### src/rtl/gcd_seq_ctrl.sv
// ---------------------------------------------------------------------------
// gcd_seq_ctrl
//
// Multi-cycle controller that computes GCD(a, b) by repeated subtraction on an
// external register file + ALU datapath. The controller owns every datapath
// control signal. The datapath controls are a Moore decode of the state
// register.
//
// Sequence: IDLE -> LOAD_A -> LOAD_B -> CMP -> {SUB_A | SUB_B} -> CMP ... -> DONE
// A zero operand skips the datapath and goes straight to DONE with a|b.
//
// Optional feature (compile-time macro GCD_TIMEOUT_EN):
//   When defined, an iteration counter limits the number of subtractions to
//   MAX_ITER. When the limit is reached the run ends early with err=1 and the
//   current REG_A value as the result. When undefined, err is tied to 0.
//
// Ports
//   clk, rst            : clock (rising edge), async active-low reset
//   start, a, b         : request and operands, accepted only in IDLE
//   busy, done, result  : status, one-cycle completion pulse, held result
//   err                 : timeout flag, valid with done
//   rf_read_data1       : register-file port 1 read data (combinational)
//   rf_read_addr1/2     : register-file read addresses
//   rf_write_addr/en    : register-file write port control
//   rf_write_data_sel   : 1 = const_val, 0 = ALU result
//   const_val           : constant driven into the register file
//   alu_sel, alu_oper   : ALU op2 select and operation (00 add,01 sub,10 and,11 or)
//   alu_is_zero         : ALU result == 0
//   alu_borrow          : subtract op1 < op2 (unsigned)
// ---------------------------------------------------------------------------
module gcd_seq_ctrl #(
    parameter int WIDTH     = 32,
    parameter int ADDR_BITS = 5,
    parameter int REG_A     = 1,
    parameter int REG_B     = 2,
    parameter int MAX_ITER  = 1024
) (
    input  logic                 clk,
    input  logic                 rst,
    input  logic                 start,
    input  logic [WIDTH-1:0]     a,
    input  logic [WIDTH-1:0]     b,
    output logic                 busy,
    output logic                 done,
    output logic [WIDTH-1:0]     result,
    output logic                 err,
    input  logic [WIDTH-1:0]     rf_read_data1,
    output logic [ADDR_BITS-1:0] rf_read_addr1,
    output logic [ADDR_BITS-1:0] rf_read_addr2,
    output logic [ADDR_BITS-1:0] rf_write_addr,
    output logic                 rf_write_en,
    output logic                 rf_write_data_sel,
    output logic [WIDTH-1:0]     const_val,
    output logic                 alu_sel,
    output logic [1:0]           alu_oper,
    input  logic                 alu_is_zero,
    input  logic                 alu_borrow
);

    localparam logic [2:0] S_IDLE   = 3'd0;
    localparam logic [2:0] S_LOAD_A = 3'd1;
    localparam logic [2:0] S_LOAD_B = 3'd2;
    localparam logic [2:0] S_CMP    = 3'd3;
    localparam logic [2:0] S_SUB_A  = 3'd4;
    localparam logic [2:0] S_SUB_B  = 3'd5;
    localparam logic [2:0] S_DONE   = 3'd6;

    localparam logic [1:0] OP_SUB = 2'b01;

    localparam logic [ADDR_BITS-1:0] ADDR_A = ADDR_BITS'(REG_A);
    localparam logic [ADDR_BITS-1:0] ADDR_B = ADDR_BITS'(REG_B);

    logic [2:0]       state;
    logic [2:0]       state_nx;
    logic [WIDTH-1:0] a_q;
    logic [WIDTH-1:0] b_q;
    logic [WIDTH-1:0] result_q;
    logic             err_q;
    logic             accept;
    logic             zero_op;
    logic             timeout_hit;

    assign accept  = (state == S_IDLE) && start;
    assign zero_op = (a == '0) || (b == '0);

`ifdef GCD_TIMEOUT_EN
    localparam int CNT_W = $clog2(MAX_ITER) + 1;

    logic [CNT_W-1:0] iter_cnt;

    // Counts subtractions of the current run; the check happens in CMP, i.e.
    // just before another SUB state would be entered.
    always_ff @(posedge clk or negedge rst) begin
        if (!rst) begin
            iter_cnt <= '0;
        end else if (accept) begin
            iter_cnt <= '0;
        end else if (state == S_SUB_A || state == S_SUB_B) begin
            iter_cnt <= iter_cnt + 1'b1;
        end
    end

    assign timeout_hit = (iter_cnt == CNT_W'(MAX_ITER));
`else
    logic unused_cfg;
    assign unused_cfg  = (MAX_ITER > 0);
    assign timeout_hit = 1'b0;
`endif

    // -----------------------------------------------------------------------
    // Next-state logic
    // -----------------------------------------------------------------------
    always_comb begin
        state_nx = state;
        case (state)
            S_IDLE: begin
                if (start) begin
                    state_nx = zero_op ? S_DONE : S_LOAD_A;
                end
            end
            S_LOAD_A: state_nx = S_LOAD_B;
            S_LOAD_B: state_nx = S_CMP;
            S_CMP: begin
                // Equality wins over the iteration limit: a run that converges
                // on the limit still completes cleanly.
                if (alu_is_zero) begin
                    state_nx = S_DONE;
                end else if (timeout_hit) begin
                    state_nx = S_DONE;
                end else if (alu_borrow) begin
                    state_nx = S_SUB_B;
                end else begin
                    state_nx = S_SUB_A;
                end
            end
            S_SUB_A: state_nx = S_CMP;
            S_SUB_B: state_nx = S_CMP;
            S_DONE:  state_nx = S_IDLE;
            default: state_nx = S_IDLE;
        endcase
    end

    // -----------------------------------------------------------------------
    // State, operand latches, result and error registers
    // -----------------------------------------------------------------------
    always_ff @(posedge clk or negedge rst) begin
        if (!rst) begin
            state <= S_IDLE;
        end else begin
            state <= state_nx;
        end
    end

    always_ff @(posedge clk or negedge rst) begin
        if (!rst) begin
            a_q <= '0;
            b_q <= '0;
        end else if (accept) begin
            a_q <= a;
            b_q <= b;
        end
    end

    // result only moves on a completing transition into DONE; both CMP exits
    // (converged or timed out) report the running A value.
    always_ff @(posedge clk or negedge rst) begin
        if (!rst) begin
            result_q <= '0;
        end else if (accept && zero_op) begin
            result_q <= a | b;
        end else if (state == S_CMP && (alu_is_zero || timeout_hit)) begin
            result_q <= rf_read_data1;
        end
    end

    always_ff @(posedge clk or negedge rst) begin
        if (!rst) begin
            err_q <= 1'b0;
        end else if (accept) begin
            err_q <= 1'b0;
        end else if (state == S_CMP && !alu_is_zero && timeout_hit) begin
            err_q <= 1'b1;
        end
    end

    // -----------------------------------------------------------------------
    // Moore decode of datapath controls
    // -----------------------------------------------------------------------
    always_comb begin
        rf_read_addr1     = '0;
        rf_read_addr2     = '0;
        rf_write_addr     = '0;
        rf_write_en       = 1'b0;
        rf_write_data_sel = 1'b0;
        const_val         = '0;
        alu_sel           = 1'b0;
        alu_oper          = 2'b00;
        case (state)
            S_LOAD_A: begin
                rf_write_en       = 1'b1;
                rf_write_addr     = ADDR_A;
                rf_write_data_sel = 1'b1;
                const_val         = a_q;
            end
            S_LOAD_B: begin
                rf_write_en       = 1'b1;
                rf_write_addr     = ADDR_B;
                rf_write_data_sel = 1'b1;
                const_val         = b_q;
            end
            S_CMP: begin
                rf_read_addr1 = ADDR_A;
                rf_read_addr2 = ADDR_B;
                alu_oper      = OP_SUB;
            end
            S_SUB_A: begin
                rf_read_addr1 = ADDR_A;
                rf_read_addr2 = ADDR_B;
                alu_oper      = OP_SUB;
                rf_write_en   = 1'b1;
                rf_write_addr = ADDR_A;
            end
            S_SUB_B: begin
                rf_read_addr1 = ADDR_B;
                rf_read_addr2 = ADDR_A;
                alu_oper      = OP_SUB;
                rf_write_en   = 1'b1;
                rf_write_addr = ADDR_B;
            end
            default: ;
        endcase
    end

    assign busy   = (state != S_IDLE);
    assign done   = (state == S_DONE);
    assign result = result_q;
    assign err    = err_q;

endmodule
### config.mk
export PLATFORM = ihp-sg13g2
export DESIGN_NAME = gcd_seq_ctrl
export DESIGN_NICKNAME = d
export VERILOG_FILES = /design/src/rtl/gcd_seq_ctrl.sv
export SDC_FILE = /design/constraint.sdc
export NUM_CORES = 1
export LEC_CHECK = 0
export BUFFER_PORTS_ARGS = -buffer_cell sg13g2_buf_2
export CORE_UTILIZATION = 50
export DETAILED_ROUTE_END_ITERATION = 8
export PLACE_DENSITY = 0.9
export SYNTH_ARGS = -nofsm -noshare
export SYNTH_HDL_FRONTEND = slang
export SYNTH_SLANG_ARGS = --single-unit
### constraint.sdc
create_clock -name clk -period 1.8 [get_ports clk]
set_clock_uncertainty 0.15 [all_clocks]
set_input_delay 0.09 -clock clk [delete_from_list [all_inputs] [get_ports clk]]
set_output_delay 0.09 -clock clk [all_outputs]
set_load 0.02 [all_outputs]
==> results.sh, run 1 <==
export IMPL_cp_buffers_inverters=3
export IMPL_swShare_pct=28.4
export IMPL_yosysTopAreaCell="dfrbpq_1"
export IMPL_critical_path_class="primary input to register"
export IMPL_min_period_ps=1710
export IMPL_taps=0
export IMPL_diodes=0
export IMPL_metal3_usage_pct=15.9
export IMPL_leakagePower_nw=429
export IMPL_ys_flop_type="dfrbpq_1"
export IMPL_grt_usage_pct=11.3
export IMPL_gp_congestion=0.556
export IMPL_dp_hpwl_um=17300
export IMPL_portBuffers=175
export IMPL_synth_seq_cells=99
export IMPL_grt_pass1_vias=4714
export IMPL_dp_worst_setup_slack_ps=171
export IMPL_clkSinkCount=99
export IMPL_path_cells="dlygate4sd3_1, buf_2, nor4_1, and4_1, a22oi_1, nor2_2, buf_1, mux2_1"
export IMPL_hp_class="register to register"
export IMPL_p_per_area_nw_per_um2=768
export IMPL_die_w_um=170
export IMPL_syn_area_um2=9120
export IMPL_violations="max-fanout violations"
export IMPL_final_cells=755
export IMPL_die_h_um=170
export IMPL_setup_viol=0
export IMPL_ios=188
export IMPL_globalRoute_totalOverflow=0
export IMPL_critPathSlowestCell="dlygate4sd3_1"
export IMPL_clkLatencyLatePin_ps=330
export IMPL_utilization_pct=73.2
export IMPL_pwr_share_seq_pct=49.2
export IMPL_grt_busiest_layer="Metal2"
export IMPL_vias=4503
export IMPL_worstPathRequired_ps=1870
export IMPL_routedWlPerCell_um=32.4
export IMPL_hold_violations=0
export IMPL_drt_pass1_iter_count=5
export IMPL_finalInstanceArea_um2=13000
export IMPL_power_internal_mw=7.15
export IMPL_combPwrFrac_pct=38.2
export IMPL_maxCapViolCount=0
export IMPL_multi_input_area_um2=3680
export IMPL_final_nets=845
export IMPL_syn2layout_area_growth_pct=42.7
export IMPL_synthTopCellsByArea="dfrbpq_1 (53%), mux2_1 (25%), a22oi_1 (4.0%)"
export IMPL_gr_usage_metal4_pct=0.552
export IMPL_yosysWarnings=1
export IMPL_place_area_um2=10900
export IMPL_slew_headroom_pct=89.3
export IMPL_tightest_slew_ps=269
export IMPL_crit_path_max_incr_delay_ps=390
export IMPL_cts_tree="built"
export IMPL_fin_crit_sh_pct=94.9
export IMPL_grt_max_degree=17
export IMPL_syn_avg_cell_area_um2=22.0
export IMPL_synth_top_area_share_pct=53.2
export IMPL_start_util_pct=51.3
export IMPL_yosysSeqAreaShare_pct=53.2
export IMPL_cts_buffer_depth=2
export IMPL_cts_root_buf="buf_4"
export IMPL_cp_arrival_ps=1780
export IMPL_cpLargestDelayFamily="buffers and inverters"
export IMPL_p_total_mw=10.0
export IMPL_rows=35
export IMPL_path_clk_slew_ps=40
export IMPL_fmax_ghz=0.585
export IMPL_crit_fanout=8
export IMPL_synthCells=415
export IMPL_htreeDepth=4
export IMPL_drt_wl_total_um=24400
export IMPL_fin_ws_ps=92.0
export IMPL_drt_iter0_markers=263
export IMPL_core_um2=17800
export IMPL_drive_gt1_share_pct=30.1
export IMPL_drv_slew=0
export IMPL_die_area_um2=28900
export IMPL_antenna_found_initial=0
export IMPL_p_sw_mw=2.84
export IMPL_cts_inserted_buffers=17
export IMPL_ant_nets=0
export IMPL_globalRoutemetal2Util_pct=30.7
export IMPL_synth_distinct_cells=27
export IMPL_regArea_um2=4850
export IMPL_numPlacedInstances=620
export IMPL_peakVddDrop_v=0.00764
export IMPL_p_clk_share_pct=12.6
export IMPL_fill_cells=697
export IMPL_route_detailed_drc=0
export IMPL_end_kind="register"
export IMPL_grt_pass1_wl_um=36500
export IMPL_viasPerCell=5.96
export IMPL_drv_fanout=1
export IMPL_status="finished, violations left"
export IMPL_worstSetupStartpointType="primary input"
[final cells by class]
class / count / share of cell area (%)
sequential: 99 / 37.3
timing repair buffer: 336 / 28.8
multi-input combinational: 243 / 28.3
clock buffer: 17 / 3.01
inverter: 35 / 1.46
tie: 12 / 0.669
clock inverter: 13 / 0.544
[worst reg2reg max path: cells and delay by family, from the launching register on]
family	cells	stage delay [ps]
DFF	1	290
muxes	2	310
buffers and inverters	1	240
and+or+nand+nor	3	490
[path summary, 6_finish.rpt]
check | startpoint | endpoint | cells after the start | slack, ps
hold reg to reg | state[2]$_DFFE_PN0P_ | state[2]$_DFFE_PN0P_ | 1 | 150
max in group asynchronous | rst | result[1]$_DFFE_PN0P_ | 4 | 740
setup / recovery | a[9] | result[23]$_DFFE_PN0P_ | 8 | 90
hold / removal | state[2]$_DFFE_PN0P_ | state[2]$_DFFE_PN0P_ | 1 | 150
min in group asynchronous | rst | b_q[13]$_DFFE_PN0P_ | 2 | 220
setup reg to reg | state[0]$_DFFE_PN0P_ | result[20]$_DFFE_PN0P_ | 6 | 210
[synth_stat cells, drive strengths merged (2+ instances only)]
cell,number
inv,35
a22oi,34
nor3,2
dfrbpq,99
or2,35
xnor2,2
nand2b,2
a21oi,2
nand2,5
nor2,5
and4,4
buf,37
o21ai,4
mux2,128
nor4,16
[layer usage]
layer,vias up,wire (µm)
Metal1,2194,-
Metal2,2160,13800
Metal3,149,9750
Metal4,0,897
Metal5,-,0
[cell families (layout without fill, tap and decap cells)]
| family | Yosys count | count (layout) | synth area share (%) |
|---|---|---|---|
| other cells | 1 | 12 | 0.0796 |
| compound gates | 41 | 41 | 4.80 |
| xor+xnor | 2 | 2 | 0.318 |
| simple gates | 72 | 72 | 9.67 |
| mux | 128 | 128 | 25.5 |
| buf+inv | 72 | 401 | 6.45 |
| flops | 99 | 99 | 53.2 |
[per-stage QoR]
step | hold WS, ps | TNS [ps]
floorplan | 37.0 | 0
global placement | 115 | 0
detailed placement | 140 | 0
CTS | 162 | 0
global route | 179 | -24.1
finish | 154 | 0
[power groups by stage]
stage / Clock [mW] / Sequential (mW) / Combinational [mW]
2_1_floorplan: 0 / 4.99 / 2.14
3_3_place_gp: 0 / 4.88 / 3.46
3_5_place_dp: 0 / 4.93 / 3.54
4_1_cts: 1.26 / 4.91 / 3.74
5_1_grt: 1.35 / 4.99 / 4.08
6_report: 1.26 / 4.92 / 3.82
[registers in the layout, summed over array words and instances, names as in the netlist]
signal and flops:
a_q 32, b_q 32, result 32, state 3
[placed cells by master (no fill, tap or decap), drive strengths merged]
master	count
a21oi	2
a221oi	1
a22oi	34
and2	1
and3	1
and4	4
buf	252
dfrbpq	99
dlygate4sd3	101
inv	48
mux2	128
nand2	5
nand2b	2
nor2	5
nor3	2
nor4	16
o21ai	4
or2	35
or4	1
tielo	12
xnor2	2
[repair_timing]
action	in CTS	in global routing
setup endpoints to repair	15	22
setup buffers	0	4
gates resized for setup	1	4
pin swaps	0	1
endpoints found under the hold margin	103	0
hold buffers	101	0
Power figures use the tool's default switching activity.
==> inputs of run 2 (changes only) <==
--- a/config.mk
+++ b/config.mk
@@ -5,10 +5,10 @@
 export SDC_FILE = /design/constraint.sdc
 export NUM_CORES = 1
 export LEC_CHECK = 0
-export BUFFER_PORTS_ARGS = -buffer_cell sg13g2_buf_2
 export CORE_UTILIZATION = 50
 export DETAILED_ROUTE_END_ITERATION = 8
-export PLACE_DENSITY = 0.9
+export DONT_BUFFER_PORTS = 1
+export PLACE_DENSITY = 0.78
 export SYNTH_ARGS = -nofsm -noshare
 export SYNTH_HDL_FRONTEND = slang
 export SYNTH_SLANG_ARGS = --single-unit
==> constraint.sdc (replaced) <==
create_clock -name clk -period 2.15 [get_ports clk]
set_clock_uncertainty 0.15 [all_clocks]
set_input_delay 0.1075 -clock clk [delete_from_list [all_inputs] [get_ports clk]]
set_output_delay 0.1075 -clock clk [all_outputs]
set_load 0.02 [all_outputs]
==> run 2 against run 1 <==
Compared with the run above: critical path depth fell by 1; sequential power fell by 12%; utilization decreased by 10 points; register-to-register slack improved by 300 ps; power fell by 23%; largest cell class unchanged; setup slack better by 150 ps; via count is 18% lower; clock-buffer cell count stayed put; the run still ends with max-fanout violations unresolved.
==> results.sh, run 2 (synthesis gave the netlist of run 1 again) <==
export IMPL_status="finished, violations left"
export IMPL_violations="max-fanout violations"
export IMPL_timing_rr_end="result[12]$_DFFE_PN0P_"
export IMPL_die_h_um=170
export IMPL_critPathLaunch="state[2]$_DFFE_PN0P_"
export IMPL_peakVddDrop_v=0.0136
export IMPL_drt_iter0_markers=190
export IMPL_min_period_ps=1910
export IMPL_combPwrFrac_pct=29.9
export IMPL_drive_gt1_share_pct=8.29
export IMPL_ios=188
export IMPL_clkLatencyLatePin_ps=330
export IMPL_dp_hpwl_um=14800
export IMPL_rows=35
export IMPL_worstPathRequired_ps=1890
export IMPL_postCtsSetupBuffers=0
export IMPL_wl_metal2_um=12100
export IMPL_rsz0062_at_grt="no"
export IMPL_slew_headroom_pct=82.7
export IMPL_globalRoute_totalOverflow=0
export IMPL_p_per_area_nw_per_um2=688
export IMPL_leakagePower_nw=512
export IMPL_wl_metal4_um=431
export IMPL_route_detailed_drc=0
export IMPL_fin_crit_sh_pct=88.7
export IMPL_end_kind="primary output"
export IMPL_grt_usage_pct=10.5
export IMPL_path_clk_slew_ps=40
export IMPL_layout_cells_most_common="mux2_1"
export IMPL_ant_nets=0
export IMPL_antenna_found_initial=0
export IMPL_taps=0
export IMPL_drt_wl_total_um=22600
export IMPL_fin_hold_ws_ps=85.1
export IMPL_htreeDepth=4
export IMPL_portBuffers=0
export IMPL_hp_class="primary input to register"
export IMPL_diodes=0
export IMPL_drt_pass1_iter_count=4
export IMPL_fmax_ghz=0.525
export IMPL_p_clk_share_pct=13.9
export IMPL_cts_tree="built"
export IMPL_gp_congestion=0.556
export IMPL_start_util_pct=51.3
export IMPL_core_um2=17800
export IMPL_hold_violations=0
export IMPL_cts_inserted_buffers=17
export IMPL_die_w_um=170
export IMPL_critical_path_class="register to primary output"
export IMPL_syn2layout_area_growth_pct=23.0
export IMPL_viasPerCell=6.68
export IMPL_worstSetupEndpoint="const_val[8]"
export IMPL_worstSetupStartpointType="register"
export IMPL_wl_metal3_um=10000
export IMPL_drv_fanout=2
export IMPL_routedWlPerCell_um=40.7
export IMPL_p_sw_mw=2.21
export IMPL_swShare_pct=28.6
export IMPL_layout_common_cells="mux2_1 (128), dlygate4sd3_1 (101), dfrbpq_1 (99)"
export IMPL_fill_cells=790
export IMPL_reg2reg_slack_ps=510
export IMPL_setup_viol=0
export IMPL_power_internal_mw=5.51
export IMPL_die_area_um2=28900
export IMPL_cts_root_buf="buf_4"
export IMPL_drv_slew=0
export IMPL_maxCapViolCount=0
export IMPL_reg2reg_depth=6
export IMPL_grt_pass1_vias=3995
export IMPL_cts_buffer_depth=2
export IMPL_clkSinkCount=99
export IMPL_grt_max_degree=100
export IMPL_vias=3710
export IMPL_tightest_slew_ps=434
export IMPL_crit_fanout=8
export IMPL_worstReg2RegStart="state[0]$_DFFE_PN0P_"
export IMPL_grt_pass1_wl_um=32900
export IMPL_tns_ps=0
export IMPL_cp_arrival_ps=1650
export IMPL_final_nets=645
export IMPL_pwr_share_seq_pct=56.2
## run 2: cell types whose count changed in the layout (fill, tap and decap cells not counted)
cell    before  now
and2_1       0    1
and2_2       1    0
buf_1       47   26
buf_16       0    1
buf_2      182    8
buf_4        5    1
buf_8       18   16
nor2_1       3    4
nor2_2       2    1
## run 2: cell type report
class	instances	area (µm²)	area share, %
timing repair buffer	136	1960	17.4
multi-input combinational	243	3670	32.7
tie	12	87.1	0.776
inverter	35	191	1.70
clock buffer	17	392	3.49
clock inverter	13	70.8	0.631
sequential	99	4850	43.2
## run 2: worst min-delay path by stage
stage,endpoint,from,cells past startpoint,slack (ps)
final,state[2]$_DFFE_PN0P_,a[4],5,90
after global routing,b_q[4]$_DFFE_PN0P_,b[4],2,110
after CTS,a_q[28]$_DFFE_PN0P_,rst,0,-250
after detailed placement,b_q[29]$_DFFE_PN0P_,b[29],1,90
after global placement,b_q[16]$_DFFE_PN0P_,b[16],1,90
after floorplan,a_q[0]$_DFFE_PN0P_,rst,0,50
## run 2: stage by stage
stage | worst slack (ps) | instances | total power, mW | util (%) | area, µm²
CTS | 253 | 553 | 7.66 | 62.7 | 11200
global route | 87.7 | 555 | 8.06 | 63.1 | 11200
finish | 244 | 555 | 7.72 | 63.1 | 11200
detailed placement | 482 | 423 | 6.42 | 51.0 | 9060
floorplan | 918 | 426 | 5.97 | - | 9200
global placement | 474 | 423 | 6.36 | 51.0 | 9060
## run 2: power groups by stage
stage / Combinational, mW / Clock [mW] / Sequential (mW)
2_1_floorplan: 1.79 / 0 / 4.18
5_1_grt: 2.49 / 1.16 / 4.40
3_5_place_dp: 2.08 / 0 / 4.34
6_report: 2.31 / 1.07 / 4.34
3_3_place_gp: 2.03 / 0 / 4.32
4_1_cts: 2.25 / 1.08 / 4.32
## run 2: per-layer routing
| metal | share of wire [%] | track usage, % |
|---|---|---|
| Metal5 | 0 | 0 |
| Metal4 | 1.9 | 0.347 |
| Metal3 | 44 | 16.3 |
| Metal2 | 54 | 26.5 |
## run 2: critical path, stage by stage, from the launching register on
cell and delay, ps:
dfrbpq_1 200, buf_1 150, nor2_1 120, and2_1 240
buf_2 200, buf_2 160, a22oi_1 110, inv_1 120
## run 2: repair_timing
item,in CTS,in global routing
hold buffers,100,2
gates resized for setup,0,0
setup endpoints to repair,0,0
hold endpoints to repair,198,99
==> inputs of run 3 (changes only) <==
--- a/config.mk
+++ b/config.mk
@@ -8,6 +8,7 @@
 export CORE_UTILIZATION = 50
 export DETAILED_ROUTE_END_ITERATION = 8
 export DONT_BUFFER_PORTS = 1
+export HOLD_SLACK_MARGIN = 0.15
 export PLACE_DENSITY = 0.78
 export SYNTH_ARGS = -nofsm -noshare
 export SYNTH_HDL_FRONTEND = slang
==> run 3 against run 2 <==
Compared with the run above: the run still ends with max-fanout violations unresolved; utilization is 2.4 points higher; combinational power is 15% higher; fmax is 0.93% lower; sequential share of layout area down 1.6 points; first-iteration DRC count decreased by 16%.
==> results.sh, run 3 (synthesis gave the netlist of run 1 again) <==
export IMPL_postCtsSetupBuffers=0
export IMPL_layout_common_cells="mux2_1 (128), dlygate4sd3_1 (127), dfrbpq_1 (99)"
export IMPL_end_kind="primary output"
export IMPL_multi_input_area_um2=3670
export IMPL_clkSinkCount=99
export IMPL_grt_usage_pct=9.98
export IMPL_die_h_um=170
export IMPL_worstSetupStartpointType="register"
export IMPL_min_period_ps=1920
export IMPL_final_cells=581
export IMPL_reg2reg_depth=6
export IMPL_slew_headroom_pct=82.6
export IMPL_tightest_slew_ps=436
export IMPL_violations="max-fanout violations"
export IMPL_drive_gt1_share_pct=7.92
export IMPL_p_per_area_nw_per_um2=692
export IMPL_cts_buffer_depth=2
export IMPL_drv_slew=0
export IMPL_leakagePower_nw=496
export IMPL_regArea_um2=4850
export IMPL_drt_pass1_iter_count=4
export IMPL_critical_path_class="register to primary output"
export IMPL_clkLatencyLatePin_ps=340
export IMPL_layout_cells_most_common="mux2_1"
export IMPL_die_area_um2=28900
export IMPL_fill_cells=752
export IMPL_power_internal_mw=5.79
export IMPL_die_w_um=170
export IMPL_grt_pass1_wl_um=31500
export IMPL_viasPerCell=6.50
export IMPL_ios=188
export IMPL_wl_metal4_um=467
export IMPL_utilization_pct=65.5
export IMPL_combPwrFrac_pct=32.8
export IMPL_setup_viol=0
export IMPL_cp_arrival_ps=1670
export IMPL_whs_path_depth=1
export IMPL_hold_violations=0
export IMPL_grt_max_degree=100
export IMPL_numPlacedInstances=423
export IMPL_fin_crit_sh_pct=89.5
export IMPL_final_nets=671
export IMPL_syn2layout_area_growth_pct=27.7
export IMPL_drt_iter0_markers=159
export IMPL_place_area_um2=9060
export IMPL_swShare_pct=28.1
export IMPL_wl_metal2_um=12100
export IMPL_dp_hpwl_um=14800
export IMPL_finalInstanceArea_um2=11600
export IMPL_status="finished, violations left"
export IMPL_cts_tree="built"
export IMPL_htreeDepth=4
export IMPL_p_sw_mw=2.27
export IMPL_tns_ps=0
export IMPL_worstPathRequired_ps=1890
export IMPL_peakVddDrop_v=0.0151
export IMPL_path_clk_slew_ps=40
export IMPL_drt_wl_total_um=22300
export IMPL_hp_class="register to register"
export IMPL_diodes=0
export IMPL_route_detailed_drc=0
export IMPL_ant_nets=0
export IMPL_antenna_found_initial=0
export IMPL_cts_root_buf="buf_4"
export IMPL_globalRoute_totalOverflow=0
export IMPL_fmax_ghz=0.520
export IMPL_start_util_pct=51.3
export IMPL_portBuffers=0
export IMPL_drv_fanout=2
export IMPL_rows=35
export IMPL_grt_pass1_vias=3973
export IMPL_core_um2=17800
export IMPL_taps=0
export IMPL_crit_fanout=8
export IMPL_rsz0062_at_grt="no"
export IMPL_wl_metal3_um=9730
export IMPL_pwr_share_seq_pct=53.8
export IMPL_fin_hold_ws_ps=136
export IMPL_vias=3779
export IMPL_p_clk_share_pct=13.4
export IMPL_cts_inserted_buffers=17
export IMPL_gp_congestion=0.556
export IMPL_maxCapViolCount=0
export IMPL_routedWlPerCell_um=38.4
[run 3: cell types whose count changed in the layout (fill, tap and decap cells not counted), sizes merged]
cell | before | now
dlygate4sd3 | 101 | 127
[run 3: cell type report]
cell class	count	share of cell area, %
flip-flops and latches	99	41.7
multi-input cells	243	31.5
repair buffers	162	20.4
clock buffers	17	3.37
inverters	35	1.64
tie cells	12	0.748
clock inverters	13	0.608
[run 3: routing by layer]
metal / vias to the layer above / part of all wire (%) / GRT usage (%)
Metal1: 1844 / - / -
Metal5: - / 0 / 0
Metal2: 1859 / 54 / 25.0
Metal4: 0 / 2.1 / 0.0788
Metal3: 76 / 44 / 15.8
[run 3: worst max-delay path: stages, from the launching register on]
cell and delay (ps):
dfrbpq_1 200, buf_1 150, nor2_1 130, and2_1 240, buf_2 200, buf_2 160, a22oi_1 120, inv_1 130
[run 3: worst paths after layout]
check | start | to | slack [ps]
max in group asynchronous | rst | result[16]$_DFFE_PN0P_ | 1430
max reg2reg | state[0]$_DFFE_PN0P_ | b_q[29]$_DFFE_PN0P_ | 300
min reg2reg | state[2]$_DFFE_PN0P_ | state[2]$_DFFE_PN0P_ | 140
max | state[2]$_DFFE_PN0P_ | const_val[9] | 230
min in group asynchronous | rst | result[26]$_DFFE_PN0P_ | 360
min | state[2]$_DFFE_PN0P_ | state[2]$_DFFE_PN0P_ | 140
[run 3: what timing repair did]
item	CTS	global route
endpoints found under the hold margin	198	123
hold buffers	102	26
gates resized for setup	0	0
[run 3: through the flow]
stage	power, mW	worst slack, ps
finish	8.06	226
floorplan	5.97	918
detailed placement	6.42	482
global route	8.41	107
global placement	6.36	474
CTS	7.94	253
[run 3: power by group through the flow]
stage               Combinational, mW  Sequential (mW)  Clock [mW]
floorplan                        1.79             4.18           0
global placement                 2.03             4.32           0
detailed placement               2.08             4.34           0
CTS                              2.54             4.32        1.08
global route                     2.84             4.40        1.16
finish                           2.65             4.33        1.08
